--- config.mk ---
export PLATFORM = ihp-sg13g2
export DESIGN_NAME = dispatch_credit_ctrl_flat
export DESIGN_NICKNAME = d
export VERILOG_FILES = /design/src/rtl/dispatch_credit_ctrl_pkg.sv /design/src/rtl/dispatch_credit_ctrl_if.sv /design/src/rtl/dispatch_credit_ctrl_credit_counter.sv /design/src/rtl/dispatch_credit_ctrl.sv /design/src/flat_wrapper.sv
export SDC_FILE = /design/constraint.sdc
export NUM_CORES = 1
export LEC_CHECK = 0
export CORE_AREA = 20 20 438 441
export CTS_CLUSTER_DIAMETER = 150
export DETAILED_ROUTE_END_ITERATION = 6
export DIE_AREA = 0 0 458 461
export DONT_BUFFER_PORTS = 1
export PLACE_DENSITY = 0.51
export SYNTH_ARGS = -nofsm -noshare
export SYNTH_HDL_FRONTEND = slang
export SYNTH_SLANG_ARGS = --single-unit
export TNS_END_PERCENT = 1
--- constraint.sdc ---
create_clock -name clk -period 5.38 [get_ports clk]
set_clock_uncertainty 0.05 [all_clocks]
set_input_delay 0.807 -clock clk [delete_from_list [all_inputs] [get_ports clk]]
set_output_delay 0.807 -clock clk [all_outputs]
set_load 0.05 [all_outputs]
--- src/rtl/dispatch_credit_ctrl_pkg.sv ---
// ============================================================================
// dispatch_credit_ctrl_pkg : shared types, widths and helpers -- Rev 1.0
// ============================================================================
`default_nettype none

package dispatch_credit_ctrl_pkg;

  localparam int DISPATCH_WIDTH = 4;

  typedef enum logic [1:0] {
    RUN     = 2'd0,
    BLOCKED = 2'd1,
    DRAIN   = 2'd2
  } state_e;

  function automatic int credit_w(input int size);
    return $clog2(size + 1);
  endfunction

  function automatic logic [2:0] popcount4(input logic [3:0] v);
    return 3'(v[0]) + 3'(v[1]) + 3'(v[2]) + 3'(v[3]);
  endfunction

endpackage

`default_nettype wire

--- src/rtl/dispatch_credit_ctrl_if.sv ---
// ============================================================================
// dispatch_credit_ctrl_if : rename-side bundle and dispatch-side bundle -- Rev 1.0
// ============================================================================
`default_nettype none

interface dispatch_credit_ctrl_if #(
  parameter int PKT_W = 160
);

  logic             renameReady_i;
  logic [PKT_W-1:0] renamedPacket0_i;
  logic [PKT_W-1:0] renamedPacket1_i;
  logic [PKT_W-1:0] renamedPacket2_i;
  logic [PKT_W-1:0] renamedPacket3_i;
  logic [3:0]       isLoad_i;
  logic [3:0]       isStore_i;
  logic             stall_o;

  logic             dispatchReady_o;
  logic [PKT_W-1:0] dispatchPacket0_o;
  logic [PKT_W-1:0] dispatchPacket1_o;
  logic [PKT_W-1:0] dispatchPacket2_o;
  logic [PKT_W-1:0] dispatchPacket3_o;
  logic [2:0]       lqAlloc_o;
  logic [2:0]       sqAlloc_o;

  modport master (
    output renameReady_i, renamedPacket0_i, renamedPacket1_i,
           renamedPacket2_i, renamedPacket3_i, isLoad_i, isStore_i,
    input  stall_o, dispatchReady_o, dispatchPacket0_o, dispatchPacket1_o,
           dispatchPacket2_o, dispatchPacket3_o, lqAlloc_o, sqAlloc_o
  );

  modport slave (
    input  renameReady_i, renamedPacket0_i, renamedPacket1_i,
           renamedPacket2_i, renamedPacket3_i, isLoad_i, isStore_i,
    output stall_o, dispatchReady_o, dispatchPacket0_o, dispatchPacket1_o,
           dispatchPacket2_o, dispatchPacket3_o, lqAlloc_o, sqAlloc_o
  );

endinterface

`default_nettype wire

--- src/rtl/dispatch_credit_ctrl_credit_counter.sv ---
// ============================================================================
// credit_counter : free-entry credit with used/release update and >=N compare -- Rev 1.0
// ============================================================================
`default_nettype none

module credit_counter #(
  parameter int SIZE = 32
) (
  input  wire logic                       clk,
  input  wire logic                       reset,
  input  wire logic                       flush_i,
  input  wire logic [2:0]                 used_i,
  input  wire logic [2:0]                 release_i,
  input  wire logic [2:0]                 need_i,
  output logic      [$clog2(SIZE+1)-1:0]  count_o,
  output logic                            enough_o
);

  localparam int         W      = $clog2(SIZE + 1);
  localparam logic [W:0] SIZE_C = (W+1)'(SIZE);

  logic [W-1:0] count_q;
  logic [W-1:0] count_d;
  logic [W:0]   sum;

  // used never exceeds the credit because dispatch is gated by enough_o
  always_comb begin
    sum     = {1'b0, count_q} + (W+1)'(release_i) - (W+1)'(used_i);
    count_d = (sum > SIZE_C) ? SIZE_C[W-1:0] : sum[W-1:0];
  end

  always_ff @(posedge clk) begin
    if (reset) begin
      count_q <= W'(SIZE);
    end else if (flush_i) begin
      count_q <= W'(SIZE);
    end else begin
      assert (sum <= SIZE_C)
        else $error("credit_counter: release pushes credit above SIZE=%0d", SIZE);
      count_q <= count_d;
    end
  end

  assign count_o  = count_q;
  assign enough_o = ({1'b0, count_q} >= (W+1)'(need_i));

endmodule

`default_nettype wire

--- src/rtl/dispatch_credit_ctrl.sv ---
// ============================================================================
// dispatch_credit_ctrl : credit-checked rename->dispatch register with flush drain.
// Optional stall statistics under DISPATCH_STALL_STATS_EN. Rev 1.0
// ============================================================================
`default_nettype none

module dispatch_credit_ctrl
  import dispatch_credit_ctrl_pkg::*;
#(
  parameter int PKT_W       = 160,
  parameter int IQ_SIZE     = 32,
  parameter int AL_SIZE     = 64,
  parameter int LQ_SIZE     = 16,
  parameter int SQ_SIZE     = 16,
  parameter int FLUSH_DRAIN = 3
) (
  input  wire logic                          clk,
  input  wire logic                          reset,
  input  wire logic                          flush_i,
  dispatch_credit_ctrl_if.slave              bus,
  input  wire logic [2:0]                    iqRelease_i,
  input  wire logic [2:0]                    alRelease_i,
  input  wire logic [2:0]                    lqRelease_i,
  input  wire logic [2:0]                    sqRelease_i,
  output logic [credit_w(IQ_SIZE)-1:0]       iqFree_o,
  output logic [credit_w(AL_SIZE)-1:0]       alFree_o,
  output logic [credit_w(LQ_SIZE)-1:0]       lqFree_o,
  output logic [credit_w(SQ_SIZE)-1:0]       sqFree_o
`ifdef DISPATCH_STALL_STATS_EN
  ,
  output logic [31:0]                        stallIq_o,
  output logic [31:0]                        stallAl_o,
  output logic [31:0]                        stallLq_o,
  output logic [31:0]                        stallSq_o
`endif
);

  localparam int       CNT_W    = (FLUSH_DRAIN > 1) ? $clog2(FLUSH_DRAIN) : 1;
  localparam logic [2:0] WIDTH_C = 3'(DISPATCH_WIDTH);

  state_e             state_q;
  logic [CNT_W-1:0]   drainCnt_q;
  logic               dispatchReady_q;
  logic [PKT_W-1:0]   pkt_q [DISPATCH_WIDTH];
  logic [2:0]         lqAlloc_q;
  logic [2:0]         sqAlloc_q;

  logic [2:0] nLd, nSt;
  logic       iqOk, alOk, lqOk, sqOk, fit;
  logic       dispatch, stall;

  assign nLd = popcount4(bus.isLoad_i);
  assign nSt = popcount4(bus.isStore_i);
  assign fit = iqOk && alOk && lqOk && sqOk;

  assign dispatch = !flush_i && (state_q != DRAIN) && bus.renameReady_i && fit;

  always_comb begin
    stall = 1'b0;
    case (state_q)
      RUN:     stall = bus.renameReady_i && !fit;
      BLOCKED: stall = !fit;
      DRAIN:   stall = 1'b1;
      default: stall = 1'b0;
    endcase
  end

  credit_counter #(.SIZE(IQ_SIZE)) u_iq (
    .clk(clk), .reset(reset), .flush_i(flush_i),
    .used_i(dispatch ? WIDTH_C : 3'd0), .release_i(iqRelease_i), .need_i(WIDTH_C),
    .count_o(iqFree_o), .enough_o(iqOk)
  );

  credit_counter #(.SIZE(AL_SIZE)) u_al (
    .clk(clk), .reset(reset), .flush_i(flush_i),
    .used_i(dispatch ? WIDTH_C : 3'd0), .release_i(alRelease_i), .need_i(WIDTH_C),
    .count_o(alFree_o), .enough_o(alOk)
  );

  credit_counter #(.SIZE(LQ_SIZE)) u_lq (
    .clk(clk), .reset(reset), .flush_i(flush_i),
    .used_i(dispatch ? nLd : 3'd0), .release_i(lqRelease_i), .need_i(nLd),
    .count_o(lqFree_o), .enough_o(lqOk)
  );

  credit_counter #(.SIZE(SQ_SIZE)) u_sq (
    .clk(clk), .reset(reset), .flush_i(flush_i),
    .used_i(dispatch ? nSt : 3'd0), .release_i(sqRelease_i), .need_i(nSt),
    .count_o(sqFree_o), .enough_o(sqOk)
  );

  always_ff @(posedge clk) begin
    if (reset) begin
      state_q         <= RUN;
      drainCnt_q      <= '0;
      dispatchReady_q <= 1'b0;
      lqAlloc_q       <= 3'd0;
      sqAlloc_q       <= 3'd0;
      for (int i = 0; i < DISPATCH_WIDTH; i++) pkt_q[i] <= '0;
    end else if (flush_i) begin
      state_q         <= DRAIN;
      drainCnt_q      <= CNT_W'(FLUSH_DRAIN - 1);
      dispatchReady_q <= 1'b0;
      lqAlloc_q       <= 3'd0;
      sqAlloc_q       <= 3'd0;
      for (int i = 0; i < DISPATCH_WIDTH; i++) pkt_q[i] <= '0;
    end else begin
      dispatchReady_q <= dispatch;
      // packets only move on dispatch so they hold while the valid flag is low
      if (dispatch) begin
        pkt_q[0]  <= bus.renamedPacket0_i;
        pkt_q[1]  <= bus.renamedPacket1_i;
        pkt_q[2]  <= bus.renamedPacket2_i;
        pkt_q[3]  <= bus.renamedPacket3_i;
        lqAlloc_q <= nLd;
        sqAlloc_q <= nSt;
      end
      case (state_q)
        RUN: begin
          if (bus.renameReady_i && !fit) state_q <= BLOCKED;
        end
        BLOCKED: begin
          if (!bus.renameReady_i || fit) state_q <= RUN;
        end
        DRAIN: begin
          if (drainCnt_q == '0) state_q <= RUN;
          else                  drainCnt_q <= drainCnt_q - 1'b1;
        end
        default: state_q <= RUN;
      endcase
    end
  end

  assign bus.stall_o           = stall;
  assign bus.dispatchReady_o   = dispatchReady_q;
  assign bus.dispatchPacket0_o = pkt_q[0];
  assign bus.dispatchPacket1_o = pkt_q[1];
  assign bus.dispatchPacket2_o = pkt_q[2];
  assign bus.dispatchPacket3_o = pkt_q[3];
  assign bus.lqAlloc_o         = lqAlloc_q;
  assign bus.sqAlloc_o         = sqAlloc_q;

`ifdef DISPATCH_STALL_STATS_EN
  logic [31:0] stallIq_q, stallAl_q, stallLq_q, stallSq_q;
  logic        statHit;

  // flush does not clear the statistics
  assign statHit = stall && (state_q != DRAIN);

  always_ff @(posedge clk) begin
    if (reset) begin
      stallIq_q <= '0;
      stallAl_q <= '0;
      stallLq_q <= '0;
      stallSq_q <= '0;
    end else if (statHit) begin
      if (!iqOk && stallIq_q != '1) stallIq_q <= stallIq_q + 32'd1;
      if (!alOk && stallAl_q != '1) stallAl_q <= stallAl_q + 32'd1;
      if (!lqOk && stallLq_q != '1) stallLq_q <= stallLq_q + 32'd1;
      if (!sqOk && stallSq_q != '1) stallSq_q <= stallSq_q + 32'd1;
    end
  end

  assign stallIq_o = stallIq_q;
  assign stallAl_o = stallAl_q;
  assign stallLq_o = stallLq_q;
  assign stallSq_o = stallSq_q;
`endif

endmodule

`default_nettype wire

--- src/flat_wrapper.sv ---
// flat-port wrapper written by rule: the top's interface ports become plain ports
module dispatch_credit_ctrl_flat import dispatch_credit_ctrl_pkg::*;
#(
  parameter int PKT_W       = 160,
  parameter int IQ_SIZE     = 32,
  parameter int AL_SIZE     = 64,
  parameter int LQ_SIZE     = 16,
  parameter int SQ_SIZE     = 16,
  parameter int FLUSH_DRAIN = 3
)
  (clk, reset, flush_i, iqRelease_i, alRelease_i, lqRelease_i, sqRelease_i, iqFree_o, alFree_o, lqFree_o, sqFree_o, bus_renameReady_i, bus_renamedPacket0_i, bus_renamedPacket1_i, bus_renamedPacket2_i, bus_renamedPacket3_i, bus_isLoad_i, bus_isStore_i, bus_stall_o, bus_dispatchReady_o, bus_dispatchPacket0_o, bus_dispatchPacket1_o, bus_dispatchPacket2_o, bus_dispatchPacket3_o, bus_lqAlloc_o, bus_sqAlloc_o);
  dispatch_credit_ctrl_if #(.PKT_W(PKT_W)) bus_i ();
  input  wire logic clk;
  input  wire logic reset;
  input  wire logic flush_i;
  input  wire logic [2:0] iqRelease_i;
  input  wire logic [2:0] alRelease_i;
  input  wire logic [2:0] lqRelease_i;
  input  wire logic [2:0] sqRelease_i;
  output logic [credit_w(IQ_SIZE)-1:0] iqFree_o;
  output logic [credit_w(AL_SIZE)-1:0] alFree_o;
  output logic [credit_w(LQ_SIZE)-1:0] lqFree_o;
  output logic [credit_w(SQ_SIZE)-1:0] sqFree_o;
  input wire logic [$bits(bus_i.renameReady_i)-1:0] bus_renameReady_i;
  input wire logic [$bits(bus_i.renamedPacket0_i)-1:0] bus_renamedPacket0_i;
  input wire logic [$bits(bus_i.renamedPacket1_i)-1:0] bus_renamedPacket1_i;
  input wire logic [$bits(bus_i.renamedPacket2_i)-1:0] bus_renamedPacket2_i;
  input wire logic [$bits(bus_i.renamedPacket3_i)-1:0] bus_renamedPacket3_i;
  input wire logic [$bits(bus_i.isLoad_i)-1:0] bus_isLoad_i;
  input wire logic [$bits(bus_i.isStore_i)-1:0] bus_isStore_i;
  output wire logic [$bits(bus_i.stall_o)-1:0] bus_stall_o;
  output wire logic [$bits(bus_i.dispatchReady_o)-1:0] bus_dispatchReady_o;
  output wire logic [$bits(bus_i.dispatchPacket0_o)-1:0] bus_dispatchPacket0_o;
  output wire logic [$bits(bus_i.dispatchPacket1_o)-1:0] bus_dispatchPacket1_o;
  output wire logic [$bits(bus_i.dispatchPacket2_o)-1:0] bus_dispatchPacket2_o;
  output wire logic [$bits(bus_i.dispatchPacket3_o)-1:0] bus_dispatchPacket3_o;
  output wire logic [$bits(bus_i.lqAlloc_o)-1:0] bus_lqAlloc_o;
  output wire logic [$bits(bus_i.sqAlloc_o)-1:0] bus_sqAlloc_o;
  assign bus_i.renameReady_i = bus_renameReady_i;
  assign bus_i.renamedPacket0_i = bus_renamedPacket0_i;
  assign bus_i.renamedPacket1_i = bus_renamedPacket1_i;
  assign bus_i.renamedPacket2_i = bus_renamedPacket2_i;
  assign bus_i.renamedPacket3_i = bus_renamedPacket3_i;
  assign bus_i.isLoad_i = bus_isLoad_i;
  assign bus_i.isStore_i = bus_isStore_i;
  assign bus_stall_o = bus_i.stall_o;
  assign bus_dispatchReady_o = bus_i.dispatchReady_o;
  assign bus_dispatchPacket0_o = bus_i.dispatchPacket0_o;
  assign bus_dispatchPacket1_o = bus_i.dispatchPacket1_o;
  assign bus_dispatchPacket2_o = bus_i.dispatchPacket2_o;
  assign bus_dispatchPacket3_o = bus_i.dispatchPacket3_o;
  assign bus_lqAlloc_o = bus_i.lqAlloc_o;
  assign bus_sqAlloc_o = bus_i.sqAlloc_o;
  dispatch_credit_ctrl #(.PKT_W(PKT_W), .IQ_SIZE(IQ_SIZE), .AL_SIZE(AL_SIZE), .LQ_SIZE(LQ_SIZE), .SQ_SIZE(SQ_SIZE), .FLUSH_DRAIN(FLUSH_DRAIN)) u_core (.clk(clk), .reset(reset), .flush_i(flush_i), .bus(bus_i), .iqRelease_i(iqRelease_i), .alRelease_i(alRelease_i), .lqRelease_i(lqRelease_i), .sqRelease_i(sqRelease_i), .iqFree_o(iqFree_o), .alFree_o(alFree_o), .lqFree_o(lqFree_o), .sqFree_o(sqFree_o));
endmodule
==> run metrics, run 1 <==
status complete, but fails checks; failing checks fanout limit; first-pass detailed-route iteration total 5; vias per cell 6.096; Max-cap violations 0; chip height 461 microns; num tapcells 0; I/O Pins 1,335; post-synthesis simple-gate area fraction 7.872%; pwr dens 206.1 nW/um^2; die area 211,100 sq um; Clk pwr share 37.5%; Max Freq 290.8 MHz; RSZ-0062 raised after global routing false; CTS tree built; synthesized flop and latch total 674; # fillers 10,990; slowest stage cell, crit path nor2_1; max-fanout violation count 2; Metal3 wire length 81.38 mm; Psw 0.002253 W; post-CTS sizing 0; post-synthesis mux area share 0.07192%; final WL 169.9 mm; share of cells above drive strength 1 4.149%; DRT antenna net count 0; Tcrit/Tclk final 63.91%; Post-DP HPWL 147.9 mm; # nets final 4,196; Logic pwr share 3.4%; CTS sink cnt 674; Flop pwr share 59.1%; WL Metal4 6.012 mm; global-route wire length before repair 220.9 mm; Sw Share 18.09%; Critical Path AT 3610 ps; crit-path max cell delay 1060 ps; worst slew pin tran 1355 ps; core footprint 173,600 sq um; final setup margin 1942 ps; Crit. End Element flop; Final Hold Fails 0; # setup viols final 0; max_slew headroom 45.98%; synthesized area 50,470 sq um; Yosys Warn Count 1; Most common cell on crit path buf_1; Synth Area per Inst 18.61 sq um; Synth Instances 2,712; Setup crit start kind input port; Peak VDD IR 16.53 mV; via count 21,610; XOR/XNOR Fraction of Synth Area 1.266%; DRT Metal2 WL 81.82 mm; post-layout min period 3438 ps; multi-input combinational cell area 12,540 sq um; Port Buffers 0; Setup CP Type in -> reg; Static Leak 7361 nW; grt ovf 0; Clk Latency, worst-skew pair 360 ps; # Post-CTS Setup Buffers 0; Seq/Total Area, Yosys 65.44%; Hold WC Path Type reg -> reg; dpl ws 1373 ps; Total Power 0.01245 W; CTS buffer count 102; Initial Utilization 29.07%; Clock Path Buffers 3; gr usage total 9.983%; Area Overhead vs Synth 19.70%; Clk pin slew, worst setup/hold paths 20 ps; clock root cell buf_16; register area 33,020 sq um; WP data required 5560 ps; Residual DRC 0; initial antenna violation count 7; largest family of logic cells by synthesized area compound AO/OA/AOI/OAI gates; RD Place Congestion 0.7458; Slew Limit Fails 0; Post-CTS Hold Fix Bufs 0; final instance area 60,420 sq um; Synth cell types 37; setup TNS 0 ps; dpl cell area 55,230 sq um; Max FO, Critical Path 9; Iteration-0 DRC Markers 1,368; Die W 458 microns; compound-cell area share of the yosys netlist 15.61%; drt wl/cell 47.94 microns; Cell Rows 110; pin count of the biggest net entering global routing 17; vias in the first global route 21,040; H-tree depth 4; internal power 0.01019 W; critical path, cell by cell nand2b_2, a21oi_2, o21ai_1, a221oi_1, nor2_1, buf_8, buf_1, buf_1, buf_1, a22oi_1, inv_1
metrics by stage:
step           utilization (%)  hold slack, ps  std cells
2_1_floorplan                -           244.7       3385
3_3_place_gp             31.81           266.3       3428
3_5_place_dp             31.81           266.7       3428
4_1_cts                  34.79           275.0       3543
5_1_grt                  34.79           293.6       3543
6_report                 34.80           271.3       3545
cells in the final DEF, fill, tap and decap left out:
cell type,Yosys,layout
a21oi_1,201,201
a21o_2,1,1
nor2_1,45,45
xnor2_1,28,28
buf_16,3,114
buf_8,11,4
a221oi_1,6,6
dfrbpq_1,674,674
xor2_1,16,16
o21ai_1,44,44
nor3_1,9,9
nand3b_1,7,7
nor3_2,4,4
or3_1,3,3
nand2b_1,10,10
inv_2,2,2
antennanp,0,2
nor4_1,3,3
nand2b_2,2,2
and2_1,20,20
nor2b_1,7,7
a21oi_2,5,5
tiehi,1,674
nand3_1,13,13
and3_1,5,5
buf_2,76,11
inv_1,498,499
mux2_1,2,2
nand2_1,355,355
nand2_2,3,3
nand4_1,5,5
a22oi_1,490,490
a21o_1,13,13
and4_1,3,3
or2_1,8,8
buf_1,125,256
nor2b_2,1,1
cells in the mapped netlist (all sizes together):
cell,n,area [sq um]
and2,20,181.4
nor2b,8,76.20
or3,3,38.10
xnor2,28,406.4
nor4,3,32.66
and3,5,63.50
and4,3,43.55
or2,8,72.58
a21oi,206,1896
nand2b,12,119.8
nand2,358,2609
tiehi,1,7.258
mux2,2,36.29
nand3,13,117.9
o21ai,44,399.2
nand3b,7,88.91
inv,500,2725
buf,228,2181
nand4,5,54.43
nor2,45,326.6
nor3,13,147.0
xor2,16,232.2
a21o,14,179.6
a221oi,6,87.09
dfrbpq,674,33020
a22oi,490,5316
layout make-up:
| class | instances | share of cell area [%] |
|---|---|---|
| flip-flops and latches | 674 | 54.65 |
| multi-input cells | 1309 | 20.76 |
| clock buffers | 114 | 8.559 |
| tie cells | 674 | 8.096 |
| inverters | 500 | 4.511 |
| repair buffers | 271 | 3.397 |
| diodes | 2 | 0.01802 |
| clock inverters | 1 | 0.009009 |
state kept, by name (all words and copies together) (netlist names):
signal,flops
u_core.u_al.count_o,7
u_core.drainCnt_q,2
u_core.bus.sqAlloc_o,3
u_core.u_iq.count_o,6
u_core.u_sq.count_o,5
u_core.state_q,2
u_core.u_lq.count_o,5
u_core.bus.dispatchReady_o,1
u_core.bus.lqAlloc_o,3
u_core.pkt_q,640
power by group through the flow:
stage          Sequential, W  Clock, W  Combinational, W
2_1_floorplan        0.00733         0          0.000339
3_3_place_gp         0.00742         0          0.000408
3_5_place_dp         0.00742         0          0.000411
4_1_cts              0.00737   0.00470          0.000413
5_1_grt              0.00737   0.00488          0.000477
6_report             0.00736   0.00467          0.000422
routing by layer:
metal | part of all wire (%) | GRT usage, % | vias up
Metal1 | - | - | 10490
Metal2 | 48 | 22.80 | 10540
Metal3 | 48 | 17.14 | 540
Metal4 | 3.5 | 0.3783 | 46
Metal5 | 0.43 | 0.09604 | -
critical path: cells and delay by family:
kind | cells | cell delay [ps]
compound gates | 4 | 730
buf+inv | 5 | 900
simple gates | 2 | 1140
kinds of logic after synthesis:
group	Yosys count
other	1
buffers and inverters	728
AO/OA/AOI/OAI	760
AND/OR/NAND/NOR	503
flip-flops	674
multiplexers	2
XOR/XNOR	44
final timing paths:
kind / slack (ps) / startpoint / cells past startpoint / endpoint
hold reg to reg: 270 / u_core.drainCnt_q[1] / 2 / u_core.drainCnt_q[1]
hold / removal: 270 / u_core.drainCnt_q[1] / 2 / u_core.drainCnt_q[1]
setup / recovery: 1940 / bus_isStore_i[0] / 11 / u_core.pkt_q[0][126]
setup reg to reg: 1950 / u_core.u_sq.count_o[1] / 11 / u_core.pkt_q[0][126]
Note: power is estimated with default switching activity, not from simulation.
==> run 2: changes to the inputs <==
--- a/config.mk
+++ b/config.mk
@@ -5,12 +5,13 @@
 export SDC_FILE = /design/constraint.sdc
 export NUM_CORES = 1
 export LEC_CHECK = 0
+export ABC_AREA = 1
 export CORE_AREA = 20 20 438 441
 export CTS_CLUSTER_DIAMETER = 150
 export DETAILED_ROUTE_END_ITERATION = 6
 export DIE_AREA = 0 0 458 461
 export DONT_BUFFER_PORTS = 1
-export PLACE_DENSITY = 0.51
+export PLACE_DENSITY = 0.53
 export SYNTH_ARGS = -nofsm -noshare
 export SYNTH_HDL_FRONTEND = slang
 export SYNTH_SLANG_ARGS = --single-unit
==> constraint.sdc (replaced) <==
create_clock -name clk -period 2.8 [get_ports clk]
set_clock_uncertainty 0.05 [all_clocks]
set_input_delay 0.42 -clock clk [delete_from_list [all_inputs] [get_ports clk]]
set_output_delay 0.42 -clock clk [all_outputs]
set_load 0.05 [all_outputs]
==> run 2 against run 1 <==
The run still ends with fanout limit unresolved. Register-to-register slack lost 1500 ps. Global-route usage is essentially flat. Hold slack lost 190 ps. Clock power grew 91%. Combinational power grew to 4.4 times the previous value. Synthesized cell count grew 7.4%. Worst setup slack lost 1500 ps. Sequential power grew 110%. Count of clock-buffer cells in the layout is the same. Wire length grew 0.36%. Core utilization grew 2.5 points. Largest power group unchanged.
==> run metrics, run 2 <==
die area 211,100 sq um; worst slew pin tran 481.3 ps; clock root cell buf_16; setup TNS 0 ps; Sw Share 21.66%; slowest stage cell, crit path xnor2_1; Synth Instances 2,914; Setup crit start kind input port; Final Hold Fails 0; Psw 0.005677 W; max reg flops 640; final WL 170.5 mm; # Post-CTS Setup Buffers 0; RD Place Congestion 0.6615; internal power 0.02052 W; pin count of the biggest net entering global routing 17; top cell family by delay on the critical path simple AND/OR/NAND/NOR gates; Commonest cells post-synth dfrbpq_1 (674), nand2_1 (548), inv_1 (522); Seq/Total Area, Yosys 65.51%; Clk pin slew, worst setup/hold paths 20 ps; Most flops, register u_core.pkt_q; H-tree depth 4; num tapcells 0; crit-path max cell delay 180 ps; critical path, cell by cell xnor2_1, xnor2_1, nand2_2, nor2_2, a21oi_2, nand2_2, a21oi_2, nor3_2, buf_2, buf_1, nand3_1, nand3_1, nand2_1, nor2_1, a21oi_2, o21ai_1, xnor2_1, nand3_1, a21oi_1; Cell Rows 110; first-pass detailed-route iteration total 4; Tcrit/Tclk final 85.82%; R2R cell count 17; Max-cap violations 0; Hold WC Path Type in -> reg; # setup viols final 0; status complete, but fails checks; DRT antenna net count 0; Max FO, Critical Path 8; core footprint 173,600 sq um; register area 33,020 sq um; chip height 461 microns; Metal4 GRT Util 0.07019%; Max Freq 416.2 MHz; Synth Area per Inst 17.30 sq um; global-route wire length before repair 220.7 mm; most frequent cells in the layout dfrbpq_1 (674), tiehi (674), nand2_1 (548); Slew Limit Fails 0; Iteration-0 DRC Markers 1,332; CTS tree built; multi-input combinational cell area 13,210 sq um; via count 22,460; Setup CP Type in -> reg; max-fanout violation count 1; worst hold path cell count 1; initial antenna violation count 3; max_slew headroom 80.81%; Yosys Warn Count 1; RSZ-0062 raised after global routing false; Clock Path Buffers 3; Synth cell types 30; top-count cell post-synth dfrbpq_1; Port Buffers 0; Post-DP HPWL 146.4 mm; gr usage total 9.936%; Clk pwr share 34.1%; Logic pwr share 7.1%; top_reg_cell synth dfrbpq_1; largest cells by area after synthesis dfrbpq_1 (66%), o21ai_1 (8.9%), nand2_1 (7.9%); Worst path depth 19; share of cells above drive strength 1 4.548%; Synth area leader dfrbpq_1; final instance area 64,760 sq um; area share of the largest cell type after synthesis 65.51%; Area Overhead vs Synth 28.47%; Peak VDD IR 13.28 mV; synthesized flop and latch total 674; Metal3 usage 17.08%; failing checks fanout limit; Metal2 usage 23.02%; I/O Pins 1,335; Crit. End Element flop; Critical Path AT 2580 ps; CTS sink cnt 674; Clk Latency, worst-skew pair 360 ps; Die W 458 microns; vias in the first global route 21,870; synthesized area 50,410 sq um; drt wl/cell 42.37 microns; CTS buffer count 102; Flop pwr share 58.8%; pwr dens 404.6 nW/um^2; # nets final 4,678; WP data required 2980 ps; vias per cell 5.580; # fillers 10,730; post-layout min period 2403 ps; dpl cell area 56,470 sq um; CP bufs+invs 2; GRT Max-Usage Layer Metal2; Static Leak 7180 nW; Initial Utilization 29.03%; grt ovf 0; Residual DRC 0
-- run 2: logic make-up (layout without fill, tap and decap cells) --
family,count (synthesis),count (layout),share of synthesized area [%]
flops,674,674,65.51
xor+xnor,31,31,0.8927
simple gates,829,829,12.38
compound gates,685,685,12.93
other cells,1,675,0.01440
buf+inv,694,1131,8.279
-- run 2: power groups by stage --
| stage | sequential [W] | clock (W) | combinational (W) |
|---|---|---|---|
| floorplan | 0.0153 | 0 | 0.00110 |
| global placement | 0.0155 | 0 | 0.00163 |
| detailed placement | 0.0155 | 0 | 0.00165 |
| CTS | 0.0154 | 0.00901 | 0.00174 |
| global route | 0.0155 | 0.00936 | 0.00209 |
| finish | 0.0154 | 0.00894 | 0.00186 |
-- run 2: final timing paths --
check / startpoint / to / slack [ps]
hold reg to reg: u_core.state_q[1] / u_core.state_q[0] / 230
hold / removal: reset / u_core.state_q[1] / 80
setup / recovery: bus_isLoad_i[0] / u_core.u_sq.count_o[0] / 400
setup reg to reg: u_core.u_iq.count_o[4] / u_core.u_sq.count_o[0] / 440
-- run 2: per-stage QoR --
stage | util (%) | hold WS [ps] | power (W) | setup slack (ps) | instances
3_5_place_dp | 32.52 | 229.8 | 0.01719 | 64.56 | 3719
4_1_cts | 36.32 | 0.3189 | 0.02617 | 256.6 | 3920
2_1_floorplan | - | 189.6 | 0.01640 | 368.9 | 3587
6_report | 37.30 | 81.07 | 0.02620 | 397.2 | 4025
3_3_place_gp | 32.51 | 229.4 | 0.01717 | 136.8 | 3717
5_1_grt | 37.30 | 1.083 | 0.02691 | 142.3 | 4025
-- run 2: layer usage --
| metal | routed length [microns] | vias up | share of wire, % |
|---|---|---|---|
| Metal1 | - | 11270 | - |
| Metal3 | 81200 | 474 | 48 |
| Metal5 | 317 | - | 0.19 |
| Metal2 | 84680 | 10710 | 50 |
| Metal4 | 4353 | 10 | 2.6 |
-- run 2: repair_timing --
| item | 4_1_cts | 5_1_grt |
|---|---|---|
| hold buffers | 87 | 104 |
| gates resized for setup | 0 | 0 |
| endpoints found under the hold margin | 87 | 104 |
-- run 2: cell type report --
cell class | count | area share (%)
Timing Repair Buffer | 495 | 8.682
Clock buffer | 114 | 7.985
Multi-Input combinational cell | 1545 | 20.40
Tie cell | 674 | 7.553
Inverter | 522 | 4.387
Sequential cell | 674 | 50.98
Antenna cell | 1 | 0.008405
==> run 3: changes to the inputs <==
--- a/config.mk
+++ b/config.mk
@@ -11,7 +11,7 @@
 export DETAILED_ROUTE_END_ITERATION = 6
 export DIE_AREA = 0 0 458 461
 export DONT_BUFFER_PORTS = 1
-export PLACE_DENSITY = 0.53
+export PLACE_DENSITY = 0.51
 export SYNTH_ARGS = -nofsm -noshare
 export SYNTH_HDL_FRONTEND = slang
 export SYNTH_SLANG_ARGS = --single-unit
==> constraint.sdc (replaced) <==
create_clock -name clk -period 2.4 [get_ports clk]
set_clock_uncertainty 0.05 [all_clocks]
set_input_delay 0.36 -clock clk [delete_from_list [all_inputs] [get_ports clk]]
set_output_delay 0.36 -clock clk [all_outputs]
set_load 0.05 [all_outputs]
==> run 3 against run 2 <==
The run still ends with fanout limit unresolved. Worst setup slack got worse by 230 ps. Non-clock buffer count rose by 459. Critical path depth up 1. Total power rose by 20%. Via count increased by 8.9%. Register-to-register slack lost 190 ps. Count of clock-buffer cells in the layout unchanged. Core utilization rose by 4.4 points. Final area rose by 12%.
==> run metrics, run 3 (synthesized netlist as in run 2, its figures left out) <==
Total Power 0.03135 W; num tapcells 0; WP data required 2580 ps; Post-DP HPWL 144.4 mm; post-layout min period 2238 ps; global-route wire length before repair 236.4 mm; Initial Utilization 29.03%; Slew Limit Fails 0; Die W 458 microns; dpl cells 3,847; drt wl/cell 38.94 microns; max-fanout violation count 1; Post-Layout Cell Count 4,485; CTS buffer count 103; # nets final 5,138; gr usage total 10.37%; chip height 461 microns; pwr dens 433.5 nW/um^2; WL Metal4 4.465 mm; Port Buffers 0; Setup CP Type in -> reg; RD Place Congestion 0.6559; Residual DRC 0; # fillers 10,230; die area 211,100 sq um; Iteration-0 DRC Markers 1,532; DRT antenna net count 0; Tcrit/Tclk final 93.23%; RSZ-0062 raised after global routing false; Crit. End Element flop; Setup crit start kind input port; Finished Core Util 41.66%; Cell Rows 110; failing checks fanout limit; Clock Path Buffers 3; Most flops, register u_core.pkt_q; # setup viols final 0; most frequent cells in the layout tiehi (674), dfrbpq_1 (673), nand2_1 (548); first-pass detailed-route iteration total 5; CTS sink cnt 674; I/O Pins 1,335; Peak VDD IR 23.08 mV; final WL 174.6 mm; Reg2Reg Setup Slack 250 ps; Critical Path AT 2420 ps; Max FO, Critical Path 8; Hold WC Path Type in -> reg; Static Leak 6882 nW; setup TNS 0 ps; Area Overhead vs Synth 43.50%; max_slew headroom 83.41%; core footprint 173,600 sq um; via count 24,460; Clk Latency, worst-skew pair 350 ps; max reg flops 640; grt ovf 0; H-tree depth 4; status complete, but fails checks; clock root cell buf_16; share of cells above drive strength 1 6.577%; worst slew pin tran 415.9 ps; antenna cell count 0; vias per cell 5.453; commonest non-fill, non-tap cell in the layout tiehi; Clk pin slew, worst setup/hold paths 20 ps; Max Freq 446.9 MHz; initial antenna violation count 1; Max-cap violations 0; DRT Metal2 WL 87.00 mm; vias in the first global route 24,830; Metal3 wire length 83.07 mm; Final Hold Fails 0; CTS tree built; pin count of the biggest net entering global routing 17
[run 3: cell types whose count changed in the layout (fill, tap and decap cells not counted), sizes merged]
| cell | delta |
|---|---|
| antennanp | -1 |
| buf | +128 |
| dlygate4sd3 | +331 |
| inv | +2 |
[run 3: repair_timing]
item	4_1_cts	5_1_grt
setup endpoints to repair	0	37
resized for setup	0	3
setup buffers	0	0
hold buffers	522	0
hold endpoints to repair	522	0
[run 3: path summary, 6_finish.rpt]
kind | from | endpoint | cells past startpoint
worst min register to register | u_core.state_q[1] | u_core.state_q[0] | 1
worst min-delay path | bus_renamedPacket3_i[85] | u_core.pkt_q[3][85] | 2
worst max-delay path | bus_isLoad_i[0] | u_core.pkt_q[0][68] | 20
worst max register to register | u_core.u_sq.count_o[1] | u_core.pkt_q[0][68] | 19
[run 3: metrics by stage]
step	hold WS, ps	area (sq um)	setup slack [ps]
after floorplan	189.6	55290	28.87
after global placement	213.3	58540	-87.04
after detailed placement	209.9	58610	-242.9
after CTS	0.06484	72330	129.9
after global routing	5.820	72340	20.87
final	74.06	72340	162.4
[run 3: layout make-up]
class	count	area [sq um]	share of cell area (%)
flip-flops and latches	674	33020	45.65
clock buffers	114	5171	7.149
clock inverters	2	21.77	0.03010
multi-input cells	1545	13220	18.27
repair buffers	954	13170	18.21
inverters	522	2841	3.928
tie cells	674	4892	6.762
[run 3: power breakdown]
part / switching, W / internal (W)
Combinational: 0.00159 / 0.00135
Sequential: 0.00167 / 0.0163
Clock: 0.00357 / 0.00690
[run 3: routing by layer]
metal	track usage, %	up-vias	part of all wire [%]
Metal1	-	12190	-
Metal2	24.30	11700	50
Metal3	17.58	567	48
Metal4	0.1462	4	2.6
Metal5	0.01761	-	0.058
[run 3: worst max-delay path: stages]
cell      delay, ps
xnor2_1         170
xnor2_1         150
nand2_2          90
nand3b_1         90
nor2_1           50
nor2_1           70
a21oi_2          80
buf_1            70
nor2_1           80
nand2_1         120
buf_1           100
nor2_1          120
buf_2           150
buf_16          100
buf_2           150
buf_8           110
buf_1           160
buf_1           110
nand2_1          60
o21ai_1          40
